### config.mk
export PLATFORM = asap7
export DESIGN_NAME = instruction_fetch
export DESIGN_NICKNAME = d
export VERILOG_FILES = /design/src/rtl/instruction_fetch_pkg.sv /design/src/rtl/instruction_fetch_if_id_register.sv /design/src/rtl/instruction_fetch.sv
export SDC_FILE = /design/constraint.sdc
export NUM_CORES = 1
export LEC_CHECK = 0
export BUFFER_PORTS_ARGS = -buffer_cell BUFx2_ASAP7_75t_R
export CAP_MARGIN = 20
export CORE_UTILIZATION = 59
export CORNER = BC
export CTS_CLUSTER_SIZE = 12
export DETAILED_ROUTE_END_ITERATION = 12
export PLACE_DENSITY = 0.86
export SETUP_SLACK_MARGIN = 40.0
export SYNTH_ARGS = -nofsm -noshare
export SYNTH_HDL_FRONTEND = slang
export SYNTH_HIERARCHICAL = 1
export SYNTH_MINIMUM_KEEP_SIZE = 0
export SYNTH_SLANG_ARGS = --single-unit
### constraint.sdc
# times in ps, capacitances in fF
create_clock -name clk -period 325 [get_ports clk]
set_input_delay 48.75 -clock clk [delete_from_list [all_inputs] [get_ports clk]]
set_output_delay 48.75 -clock clk [all_outputs]
set_load 3 [all_outputs]
### src/rtl/instruction_fetch_pkg.sv
// Shared constants for the uDLX fetch stage: FSM encodings and default bubble/increment values.
package instruction_fetch_pkg;

    typedef logic fetch_state_t;

    localparam fetch_state_t FETCH_ST   = 1'b0;
    localparam fetch_state_t DISCARD_ST = 1'b1;

    localparam logic [31:0] DEFAULT_NOP_INSTRUCTION = 32'h0000_0000;
    localparam int unsigned DEFAULT_PC_INCREMENT    = 4;

endpackage

### src/rtl/instruction_fetch_if_id_register.sv
// IF/ID pipeline register: flush beats load, otherwise contents hold.
module if_id_register
    import instruction_fetch_pkg::*;
#(
    parameter int unsigned                  PC_WIDTH          = 32,
    parameter int unsigned                  INSTRUCTION_WIDTH = 32,
    parameter logic [INSTRUCTION_WIDTH-1:0] NOP_INSTRUCTION   = DEFAULT_NOP_INSTRUCTION
) (
    input  logic                         clk,
    input  logic                         rst_n,
    input  logic                         i_flush,
    input  logic                         i_load,
    input  logic [INSTRUCTION_WIDTH-1:0] i_instr,
    input  logic [PC_WIDTH-1:0]          i_pc4,
    output logic [INSTRUCTION_WIDTH-1:0] o_instr,
    output logic [PC_WIDTH-1:0]          o_pc4,
    output logic                         o_valid
);

    logic [INSTRUCTION_WIDTH-1:0] r_instr;
    logic [PC_WIDTH-1:0]          r_pc4;
    logic                         r_valid;

    // A flush keeps pc_plus4 so the decoder's PC view only moves on real loads.
    always_ff @(posedge clk or negedge rst_n) begin
        if (!rst_n) begin
            r_instr <= NOP_INSTRUCTION;
            r_pc4   <= '0;
            r_valid <= 1'b0;
        end else if (i_flush) begin
            r_instr <= NOP_INSTRUCTION;
            r_valid <= 1'b0;
        end else if (i_load) begin
            r_instr <= i_instr;
            r_pc4   <= i_pc4;
            r_valid <= 1'b1;
        end
    end

    assign o_instr = r_instr;
    assign o_pc4   = r_pc4;
    assign o_valid = r_valid;

endmodule

### src/rtl/instruction_fetch.sv
// uDLX fetch stage: PC, imem req/ready handshake, one-entry skid buffer and branch DISCARD FSM.
module instruction_fetch
    import instruction_fetch_pkg::*;
#(
    parameter int unsigned                  PC_WIDTH          = 32,
    parameter int unsigned                  INSTRUCTION_WIDTH = 32,
    parameter int unsigned                  PC_INCREMENT      = DEFAULT_PC_INCREMENT,
    parameter logic [PC_WIDTH-1:0]          RESET_PC          = '0,
    parameter logic [INSTRUCTION_WIDTH-1:0] NOP_INSTRUCTION   = DEFAULT_NOP_INSTRUCTION
) (
    input  logic                         clk,
    input  logic                         rst_n,
    input  logic                         stall_in,
    input  logic                         branch_taken_in,
    input  logic [PC_WIDTH-1:0]          branch_target_in,
    output logic [PC_WIDTH-1:0]          imem_addr_out,
    output logic                         imem_req_out,
    input  logic [INSTRUCTION_WIDTH-1:0] imem_data_in,
    input  logic                         imem_ready_in,
    output logic [INSTRUCTION_WIDTH-1:0] instruction_out,
    output logic [PC_WIDTH-1:0]          pc_plus4_out,
    output logic                         valid_out
);

    logic [PC_WIDTH-1:0]          r_pc;
    fetch_state_t                 r_state;
    logic                         r_req;
    logic [PC_WIDTH-1:0]          r_target;
    logic                         r_skid_valid;
    logic [INSTRUCTION_WIDTH-1:0] r_skid_instr;
    logic [PC_WIDTH-1:0]          r_skid_pc4;

    logic [PC_WIDTH-1:0]          w_pc_d;
    fetch_state_t                 w_state_d;
    logic [PC_WIDTH-1:0]          w_target_d;
    logic                         w_skid_valid_d;
    logic [INSTRUCTION_WIDTH-1:0] w_skid_instr_d;
    logic [PC_WIDTH-1:0]          w_skid_pc4_d;
    logic                         w_xfer;
    logic [PC_WIDTH-1:0]          w_pc_inc;
    logic                         w_ifid_load;
    logic                         w_ifid_flush;
    logic [INSTRUCTION_WIDTH-1:0] w_ifid_instr;
    logic [PC_WIDTH-1:0]          w_ifid_pc4;

    assign w_xfer   = r_req & imem_ready_in;
    assign w_pc_inc = r_pc + PC_WIDTH'(PC_INCREMENT);

    always_comb begin
        w_pc_d         = r_pc;
        w_state_d      = r_state;
        w_target_d     = r_target;
        w_skid_valid_d = r_skid_valid;
        w_skid_instr_d = r_skid_instr;
        w_skid_pc4_d   = r_skid_pc4;
        w_ifid_load    = 1'b0;
        w_ifid_flush   = 1'b0;
        w_ifid_instr   = imem_data_in;
        w_ifid_pc4     = w_pc_inc;

        if (branch_taken_in) begin
            w_ifid_flush   = 1'b1;
            w_skid_valid_d = 1'b0;
            // A pending access must finish at its held address before we may redirect.
            if (r_req && !imem_ready_in) begin
                w_state_d  = DISCARD_ST;
                w_target_d = branch_target_in;
            end else begin
                w_state_d = FETCH_ST;
                w_pc_d    = branch_target_in;
            end
        end else if (r_state == DISCARD_ST) begin
            if (w_xfer) begin
                w_state_d = FETCH_ST;
                w_pc_d    = r_target;
            end
            if (!stall_in) begin
                w_ifid_flush = 1'b1;
            end
        end else if (r_skid_valid) begin
            if (!stall_in) begin
                w_ifid_load    = 1'b1;
                w_ifid_instr   = r_skid_instr;
                w_ifid_pc4     = r_skid_pc4;
                w_skid_valid_d = 1'b0;
            end
        end else if (w_xfer) begin
            w_pc_d = w_pc_inc;
            if (stall_in) begin
                w_skid_valid_d = 1'b1;
                w_skid_instr_d = imem_data_in;
                w_skid_pc4_d   = w_pc_inc;
            end else begin
                w_ifid_load = 1'b1;
            end
        end else if (!stall_in) begin
            w_ifid_flush = 1'b1;
        end
    end

    // Request is withheld only while the skid buffer holds a word.
    always_ff @(posedge clk or negedge rst_n) begin
        if (!rst_n) begin
            r_pc         <= RESET_PC;
            r_state      <= FETCH_ST;
            r_req        <= 1'b0;
            r_target     <= '0;
            r_skid_valid <= 1'b0;
            r_skid_instr <= NOP_INSTRUCTION;
            r_skid_pc4   <= '0;
        end else begin
            r_pc         <= w_pc_d;
            r_state      <= w_state_d;
            r_req        <= !w_skid_valid_d;
            r_target     <= w_target_d;
            r_skid_valid <= w_skid_valid_d;
            r_skid_instr <= w_skid_instr_d;
            r_skid_pc4   <= w_skid_pc4_d;
        end
    end

    assign imem_addr_out = r_pc;
    assign imem_req_out  = r_req;

    if_id_register #(
        .PC_WIDTH          (PC_WIDTH),
        .INSTRUCTION_WIDTH (INSTRUCTION_WIDTH),
        .NOP_INSTRUCTION   (NOP_INSTRUCTION)
    ) u_if_id_register (
        .clk     (clk),
        .rst_n   (rst_n),
        .i_flush (w_ifid_flush),
        .i_load  (w_ifid_load),
        .i_instr (w_ifid_instr),
        .i_pc4   (w_ifid_pc4),
        .o_instr (instruction_out),
        .o_pc4   (pc_plus4_out),
        .o_valid (valid_out)
    );

endmodule

==> results of run 1 <==
metal layers:
layer,up-vias,wire length (um)
M1,4279,-
M2,6252,1108
M3,1021,1584
M4,87,510
M5,0,82
M6,0,0
M7,-,0
final cells by class:
cell class	instances	area share [%]
clock buffers	17	1.803
multi-input cells	700	36.46
well taps	118	1.842
inverters	125	3.028
repair buffers	258	10.58
tie cells	196	4.588
flip-flops and latches	196	39.77
clock inverters	15	1.935
flip-flops by register name (all words and copies together) (netlist names):
| signal | count |
|---|---|
| imem_addr_out | 32 |
| imem_req_out | 1 |
| r_skid_instr | 32 |
| r_skid_pc4 | 32 |
| r_skid_valid | 1 |
| r_state | 1 |
| r_target | 32 |
| u_if_id_register/o_instr | 32 |
| u_if_id_register/o_pc4 | 32 |
| u_if_id_register/o_valid | 1 |
cell usage in the layout, fill, tap and decap left out, types with 2 or more instances in the layout:
cell type / count
BUFx10: 16
BUFx2: 229
OR3x1: 43
INVx1: 122
AND3x1: 39
NAND2x1: 55
NOR3x1: 3
BUFx6f: 9
BUFx3: 19
AO21x2: 13
OR2x2: 4
OR4x1: 23
INVx5: 5
CKINVDCx5p33: 3
OAI21x1: 18
AOI22x1: 3
NOR2x1: 162
AND4x1: 3
TIEHIx1: 196
OAI22x1: 8
OA21x2: 23
AOI211x1: 2
DFFASRHQNx1: 196
AND2x2: 14
CKINVDCx6p67: 4
AOI21x1: 11
AO32x1: 3
XNOR2x2: 16
AO21x1: 179
INVx3: 2
AO221x1: 13
OA211x2: 56
BUFx4: 2
logic make-up (layout without fill, tap and decap cells):
| group | Yosys count | count (layout) | synth area share, % |
|---|---|---|---|
| AOI/OAI and AO/OA | 330 | 330 | 21.67 |
| xor gates and xnor gates | 17 | 17 | 1.754 |
| buffers and inverters | 208 | 415 | 8.433 |
| DFF | 196 | 196 | 47.80 |
| other | 2 | 196 | 0.05628 |
| and+or+nand+nor | 352 | 353 | 20.29 |
worst min path at each step:
| stage | to | depth (start not counted) |
|---|---|---|
| finish | u_if_id_register/o_instr[17] | 2 |
| floorplan | imem_addr_out[0] | 0 |
| global placement | imem_addr_out[31] | 1 |
| detailed placement | imem_addr_out[31] | 1 |
| CTS | u_if_id_register/o_instr[10] | 2 |
| global route | u_if_id_register/o_instr[17] | 2 |
Yosys cell counts, drive strengths merged, types with 3 or more instances:
library cell / n / area share [%]
BUF: 83 / 4.8
OR4: 23 / 1.5
OR2: 4 / 0.23
AO32: 3 / 0.23
AND3: 40 / 2.3
OA211: 56 / 4.2
AO221: 13 / 1.2
NAND2: 55 / 3.1
OR3: 45 / 2.5
NOR3: 3 / 0.31
OAI21: 18 / 1.4
OA21: 23 / 1.5
AOI22: 3 / 0.28
DFFASRHQN: 196 / 48
OAI22: 8 / 0.75
AOI21: 11 / 0.83
INV: 125 / 3.6
NOR2: 162 / 9.1
XNOR2: 16 / 1.7
AND2: 14 / 0.79
AO21: 192 / 11
AND4: 4 / 0.26
critical path: stages (launching register included):
cell and delay, ps:
DFFASRHQNx1 66, AND2x2 45, OA211x2 43, BUFx6f 18, INVx11 14, OA211x2 35
timing repair:
action / in CTS / in global routing
pin swaps: 1 / 1
hold buffers: 64 / 0
setup buffers: 0 / 7
setup endpoints to repair: 12 / 36
cloned: 1 / 0
endpoints found under the hold margin: 92 / 0
gates resized for setup: 1 / 0
power breakdown:
part	total [mW]	internal, mW	switching, mW
Sequential	1.30	1.09	0.210
Clock	0.736	0.336	0.400
Combinational	1.06	0.517	0.538
metrics by stage:
stage	hold WS, ps	power [mW]	utilization [%]
2_1_floorplan	31.85	2.100	-
3_3_place_gp	38.19	2.325	67.59
3_5_place_dp	38.41	2.341	67.59
4_1_cts	5.401	3.085	72.14
5_1_grt	1.038	3.181	72.40
6_report	1.355	3.095	72.40
==> flow_metrics.py, run 1 <==
metrics = {
    "finish": {
        "layout-drive-gt1-share_pct": 28.33,
        "nFillCells": 1249,
        "final_area_um2": 186.8,
        "multi_input_comb_area_um2": 68.12,
        "regArea_um2": 74.30,
        "fin_cells": 1625,
        "fin_nets": 1563,
        "area_growth_pct": 20.20,
        "diodes": 0,
    },
    "floorplanning": {
        "initial_utilization_pct": 60.23,
        "core_um2": 258.1,
        "pin_count": 167,
        "num_rows": 59,
        "dieArea_um2": 332.4,
        "fp.dieW_um": 18.23,
        "fp.dieH_um": 18.23,
    },
    "clock_network": {
        "cts_tree": "built",
        "cts-root-buf": "BUFx4",
        "clkLatencyLatePin_ps": 65,
        "clock-sinks": 196,
        "cts_made_buffers": 17,
        "clkTransAtPathRegs_ps": 17,
        "clk_path_buf_depth": 2,
        "h-tree-depth": 4,
    },
    "yosys": {
        "synth_top_flop_cell": "DFFASRHQNx1",
        "synth_seq_cells": 196,
        "ys_types": 37,
        "syn_avg_cell_area_um2": 0.1407,
        "syn_inst": 1105,
        "seq_area_frac_synth_pct": 47.80,
        "yosys_warnings": 33,
        "asyncSetResetFlopFracSynth_pct": 100.0,
        "synth_area_um2": 155.4,
    },
    "routing": {
        "drtIter0Drc": 376,
        "dr.pass1.iters": 4,
        "wire_per_inst_um": 2.022,
        "wl_mm": 3.285,
        "via_count": 11639,
        "final_antenna_net_count": 0,
        "drc": 0,
        "via_per_inst": 7.162,
    },
    "critical_path": {
        "r2r_slack_ps": 41,
        "reg2reg_to": "u_if_id_register/o_instr[21]",
        "r2r_start": "r_state",
        "reg2reg_depth": 5,
        "path_max_fanout": 64,
        "cp-start-kind": "register",
        "cp.required_ps": 373,
        "crit_path_start": "r_state",
        "critPathCapture": "u_if_id_register/o_instr[21]",
        "endpoint_kind": "register",
        "path_class": "register to register",
        "cp_data_arrival_time_ps": 332,
    },
    "timing": {
        "fin_tns_setup_ps": 0,
        "skew_ps": 6.081,
        "rsz0062_at_grt": "no",
        "worst_pin_slew_ps": 175.8,
        "setup_slack_ps": 41.01,
        "period_needed_ps": 284.0,
        "final-hold-violation-count": 0,
        "fmax_ghz": 3.521,
        "slew_viol_final": 0,
        "period_share_pct": 87.38,
        "slew_headroom_pct": 45.06,
        "setup_viol": 0,
    },
    "global_route": {
        "use_m3_pct": 23.44,
        "grt_pass1_wl_mm": 5.198,
        "grtUsageTotal_pct": 11.92,
        "m4_usage_pct": 2.895,
        "grt-busiest-layer": "M2",
        "first_global_vias": 10275,
        "m2_usage_pct": 30.40,
        "grt_start_max_net_pins": 79,
        "grt_overflow_total": 0,
    },
    "place": {
        "port_buffers": 166,
        "placed_cell_area_um2": 174.4,
        "dp_hpwl_mm": 2.254,
        "pre_cts_ws_ps": 39.30,
        "gp_congestion": 0.6058,
        "placed_cells": 1521,
    },
    "power_and_ir_drop": {
        "power.density_nw_per_um2": 16570,
        "ir_drop_mv": 6.040,
        "total_leakage_power_nw": 85.03,
    },
    "run_status": {
        "status": "finished, final reports clean",
    },
    "run": {
        "cap_violations": 0,
    },
    "min_path": {
        "hold_class": "input pin to asynchronous set/reset pin",
    },
}
Power figures use the tool's default switching activity.
==> run 2, diff against run 1 <==
==> constraint.sdc (replaced) <==
# times in ps, capacitances in fF
create_clock -name clk -period 325 [get_ports clk]
set_input_delay 65 -clock clk [delete_from_list [all_inputs] [get_ports clk]]
set_output_delay 65 -clock clk [all_outputs]
set_load 3 [all_outputs]
==> flow_metrics.py, run 2 (synthesis gave the netlist of run 1 again) <==
metrics = {
    "clock_network": {
        "holdBufCountCts": 0,
        "clkTransAtPathRegs_ps": 17,
        "cts_tree": "built",
        "clk_path_buf_depth": 2,
        "clkLatencyLatePin_ps": 65,
        "clock-sinks": 196,
        "cts_made_buffers": 17,
        "h-tree-depth": 4,
        "cts-root-buf": "BUFx4",
    },
    "timing": {
        "worst_pin_slew_ps": 211.5,
        "period_share_pct": 88.34,
        "skew_ps": 5.341,
        "slew_headroom_pct": 33.91,
        "period_needed_ps": 287.1,
        "fmax_ghz": 3.483,
        "final-hold-violation-count": 0,
        "fin_tns_setup_ps": 0,
        "setup_slack_ps": 37.91,
        "rsz0062_at_grt": "no",
        "setup_viol": 0,
        "slew_viol_final": 0,
    },
    "global_route": {
        "first_global_vias": 10195,
        "grt_overflow_total": 0,
        "grt_start_max_net_pins": 83,
        "grt_pass1_wl_mm": 5.134,
        "grtUsageTotal_pct": 11.87,
    },
    "critical_path": {
        "crit_path_start": "r_state",
        "cp_data_arrival_time_ps": 335,
        "endpoint_kind": "register",
        "path_max_fanout": 64,
        "reg2reg_depth": 4,
        "cp-start-kind": "register",
        "r2r_slack_ps": 38,
        "cp.required_ps": 373,
        "reg2reg_to": "u_if_id_register/o_instr[21]",
        "r2r_start": "r_state",
        "path_class": "register to register",
    },
    "floorplanning": {
        "num_rows": 59,
        "core_um2": 258.1,
        "fp.dieW_um": 18.23,
        "fp.dieH_um": 18.23,
        "dieArea_um2": 332.4,
        "initial_utilization_pct": 60.23,
        "pin_count": 167,
    },
    "power_and_ir_drop": {
        "power.density_nw_per_um2": 16910,
        "p_total_mw": 3.064,
        "ir_drop_mv": 5.593,
        "total_leakage_power_nw": 81.99,
    },
    "finish": {
        "fin_cells": 1558,
        "area_growth_pct": 16.56,
        "fin_nets": 1496,
        "layout-drive-gt1-share_pct": 25.07,
        "diodes": 0,
        "mostFrequentLayoutCells": "DFFASRHQNx1 (196), TIEHIx1 (196), AO21x1 (179)",
    },
    "routing": {
        "wire_per_inst_um": 2.091,
        "final_antenna_net_count": 0,
        "dr.pass1.iters": 5,
        "via_count": 11428,
        "via_per_inst": 7.335,
        "drc": 0,
        "wl_mm": 3.258,
        "drtIter0Drc": 395,
    },
    "place": {
        "port_buffers": 166,
        "pre_cts_ws_ps": 32.09,
        "gp_congestion": 0.5920,
        "placed_cells": 1523,
        "dp_hpwl_mm": 2.321,
    },
    "run": {
        "cap_violations": 0,
    },
    "run_status": {
        "status": "finished, final reports clean",
    },
    "min_path": {
        "hold_class": "input pin to asynchronous set/reset pin",
    },
}
==> run 2: cell count changes in the layout (fill, tap and decap cells not counted), sizes merged <==
cell and change:
BUF -66, CKINVDC -3, INV +3, NAND2 -1
==> run 2: stage by stage <==
stage	hold WS, ps	util, %	cell area (um2)
2_1_floorplan	37.36	-	163.9
3_3_place_gp	38.59	67.66	174.6
3_5_place_dp	38.87	67.66	174.6
4_1_cts	11.75	70.10	180.9
5_1_grt	8.378	70.20	181.2
6_report	5.931	70.20	181.2
==> run 2: worst max path at each step <==
stage,endpoint,slack [ps],depth (start not counted)
4_1_cts,u_if_id_register/o_pc4[24],44,8
2_1_floorplan,u_if_id_register/o_pc4[30],74,8
3_5_place_dp,u_if_id_register/o_pc4[23],32,6
6_report,u_if_id_register/o_instr[21],38,4
3_3_place_gp,u_if_id_register/o_pc4[23],33,6
5_1_grt,u_if_id_register/o_pc4[24],41,8
==> run 2: area by class of cell <==
type                            instances  area [um2]
Sequential cell                       196       74.30
Inverter                              125       5.657
Fill cell                            1340       76.89
Timing Repair Buffer                  192       14.87
Tie cell                              196       8.573
Clock inverter                         15       2.931
Clock buffer                           17       3.368
Tap cell                              118       3.441
Multi-Input combinational cell        699       68.03
==> run 2: per-layer routing <==
layer  GRT usage, %  up-vias  wire length [um]
M1                -     4144                 -
M2            29.98     6173              1110
M3            23.27     1012              1581
M4            3.003       99               489
M5            2.537        0                76
M6                0        0                 0
M7                0        -                 0
==> run 2: critical path: stages (launching register included) <==
cell and delay (ps):
DFFASRHQNx1 53, AND2x2 40, OA211x2 58, INVx11 22, OA211x2 38
==> run 2: report_power, final <==
group	leakage, nW	internal (mW)	switching (mW)
Combinational	55.4	0.503	0.534
Sequential	22.0	1.10	0.210
Clock	4.59	0.331	0.392
==> run 2: what timing repair did <==
action                                  4_1_cts  5_1_grt
setup buffers                                 0        3
endpoints found under the setup margin        5        5
resized for setup                             1        0
==> run 3, diff against run 2 <==
--- a/config.mk
+++ b/config.mk
@@ -7,11 +7,11 @@
 export LEC_CHECK = 0
 export BUFFER_PORTS_ARGS = -buffer_cell BUFx2_ASAP7_75t_R
 export CAP_MARGIN = 20
-export CORE_UTILIZATION = 59
+export CORE_UTILIZATION = 53
 export CORNER = BC
 export CTS_CLUSTER_SIZE = 12
 export DETAILED_ROUTE_END_ITERATION = 12
-export PLACE_DENSITY = 0.86
+export PLACE_DENSITY = 0.82
 export SETUP_SLACK_MARGIN = 40.0
 export SYNTH_ARGS = -nofsm -noshare
 export SYNTH_HDL_FRONTEND = slang
==> constraint.sdc (replaced) <==
# times in ps, capacitances in fF
create_clock -name clk -period 240 [get_ports clk]
set_input_delay 48 -clock clk [delete_from_list [all_inputs] [get_ports clk]]
set_output_delay 48 -clock clk [all_outputs]
set_load 3 [all_outputs]
==> flow_metrics.py, run 3 (synthesis gave the netlist of run 1 again) <==
metrics = {
    "finish": {
        "mostFrequentLayoutCells": "BUFx2 (205), DFFASRHQNx1 (196), TIEHIx1 (196)",
        "fin_util_pct": 70.84,
        "fin_nets": 1703,
        "fin_cells": 1773,
        "area_growth_pct": 32.28,
        "layout-drive-gt1-share_pct": 38.31,
        "nFillCells": 1245,
        "final_area_um2": 205.6,
        "mostFrequentLayoutCell": "BUFx2",
        "multi_input_comb_area_um2": 70.17,
        "regArea_um2": 74.30,
        "diodes": 0,
    },
    "critical_path": {
        "cp_data_arrival_time_ps": 295,
        "crit_chain": "OR4x1, OR5x1, BUFx6f, OR3x1, XNOR2x2, AO21x1, AND3x1, AO21x2",
        "reg2reg_to": "u_if_id_register/o_pc4[14]",
        "cp_top_family": "simple AND/OR/NAND/NOR gates",
        "endpoint_kind": "register",
        "cp.required_ps": 288,
        "r2r_slack_ps": -8,
        "path_max_fanout": 7,
        "cp_slowest_stage_delay_ps": 45,
        "cp-start-kind": "register",
        "path_class": "register to register",
        "reg2reg_depth": 8,
        "path_buf_inv": 1,
        "cp_slowest_cell": "DFFASRHQNx1",
        "r2r_start": "imem_addr_out[8]",
    },
    "power_and_ir_drop": {
        "ir_drop_mv": 10.66,
        "power.density_nw_per_um2": 22140,
        "p_total_mw": 4.552,
        "total_leakage_power_nw": 108.5,
    },
    "routing": {
        "final_antenna_net_count": 0,
        "wl_mm": 3.790,
        "via_per_inst": 7.072,
        "wire_per_inst_um": 2.138,
        "via_count": 12539,
        "dr.pass1.iters": 6,
        "drtIter0Drc": 449,
        "drc": 0,
    },
    "clock_network": {
        "h-tree-depth": 4,
        "clk_path_buf_depth": 2,
        "clock-sinks": 196,
        "cts_made_buffers": 17,
        "cts-root-buf": "BUFx4",
        "clkLatencyLatePin_ps": 65,
        "clkTransAtPathRegs_ps": 15,
        "cts_tree": "built",
    },
    "min_path": {
        "hold_class": "input pin to asynchronous set/reset pin",
    },
    "timing": {
        "skew_ps": 6.048,
        "setup_viol": 11,
        "period_needed_ps": 247.8,
        "worst_pin_slew_ps": 97.71,
        "fin_tns_setup_ps": -36.28,
        "rsz0062_at_grt": "yes",
        "setup_slack_ps": -7.796,
        "slew_headroom_pct": 69.46,
        "hold_ws_ps": 1.501,
        "period_share_pct": 103.2,
        "fmax_ghz": 4.036,
        "slew_viol_final": 0,
        "final-hold-violation-count": 0,
    },
    "run": {
        "cap_violations": 0,
    },
    "floorplanning": {
        "core_um2": 290.3,
        "fp.dieH_um": 19.13,
        "pin_count": 167,
        "num_rows": 63,
        "initial_utilization_pct": 53.55,
        "dieArea_um2": 365.8,
        "fp.dieW_um": 19.13,
    },
    "place": {
        "placed_cells": 1583,
        "dp_hpwl_mm": 2.429,
        "port_buffers": 166,
        "pre_cts_ws_ps": -2.070,
        "placed_cell_area_um2": 180.3,
        "gp_congestion": 0.5911,
    },
    "run_status": {
        "status": "finished, violations left",
        "violations": "setup timing",
    },
    "global_route": {
        "grtUsageTotal_pct": 11.94,
        "grt_overflow_total": 0,
        "first_global_vias": 11109,
        "grt_pass1_wl_mm": 5.681,
        "grt_start_max_net_pins": 81,
    },
}
[run 3: changes by cell type in the layout (fill, tap and decap cells not counted), moves of 5 or more]
cell and delta:
BUFx3 +110, BUFx6f +42, BUFx2 +40, INVx1 -29
NOR2x1 -26, NOR2x2 +26, INVx3 +13, INVx2 +12
INVx4 +6, BUFx12f +5, BUFx4f +5
[run 3: worst register-to-register path, stage by stage, from the launching register on]
cell and delay (ps):
DFFASRHQNx1 45, OR4x1 37, OR5x1 38, BUFx6f 19
OR3x1 25, XNOR2x2 24, AO21x1 14, AND3x1 18
AO21x2 13
[run 3: timing repair]
| action | 4_1_cts | 5_1_grt |
|---|---|---|
| hold endpoints to repair | 77 | 0 |
| resized for setup | 100 | 80 |
| hold buffers | 64 | 0 |
| pin swaps | 26 | 56 |
| setup endpoints to repair | 147 | 173 |
| setup buffers | 53 | 32 |
| cloned | 3 | 6 |
[run 3: where the power goes]
group	switching, mW	total [mW]	leakage (nW)	internal, mW
logic	0.869	1.83	81.9	0.959
registers	0.266	1.75	22.0	1.48
clock network	0.490	0.974	4.53	0.484
[run 3: area by class of cell]
type | count | share of cell area [%]
timing repair buffer | 396 | 17.68
clock buffer | 21 | 1.908
sequential | 196 | 36.14
inverter | 125 | 3.120
clock inverter | 11 | 0.9360
multi-input combinational | 700 | 34.13
tap | 126 | 1.787
timing repair inverter | 2 | 0.1347
tie | 196 | 4.170
[run 3: per-layer routing]
layer	track usage (%)	wire length, um	vias up
M1	-	-	4560
M2	29.12	1270	6706
M3	23.74	1860	1145
M4	2.978	552	124
M5	2.867	103	2
M6	0	0	2
M7	0	4	-
[run 3: how the worst max path moves through the flow]
stage,start,slack (ps),endpoint,cells past startpoint
2_1_floorplan,imem_addr_out[3],-5,u_if_id_register/o_pc4[30],8
3_3_place_gp,imem_addr_out[8],-0.7,u_if_id_register/o_pc4[30],8
3_5_place_dp,imem_addr_out[7],-2,u_if_id_register/o_pc4[30],8
4_1_cts,imem_addr_out[8],0.04,u_if_id_register/o_pc4[30],8
5_1_grt,imem_addr_out[5],-12,u_if_id_register/o_pc4[14],8
6_report,imem_addr_out[8],-8,u_if_id_register/o_pc4[14],8
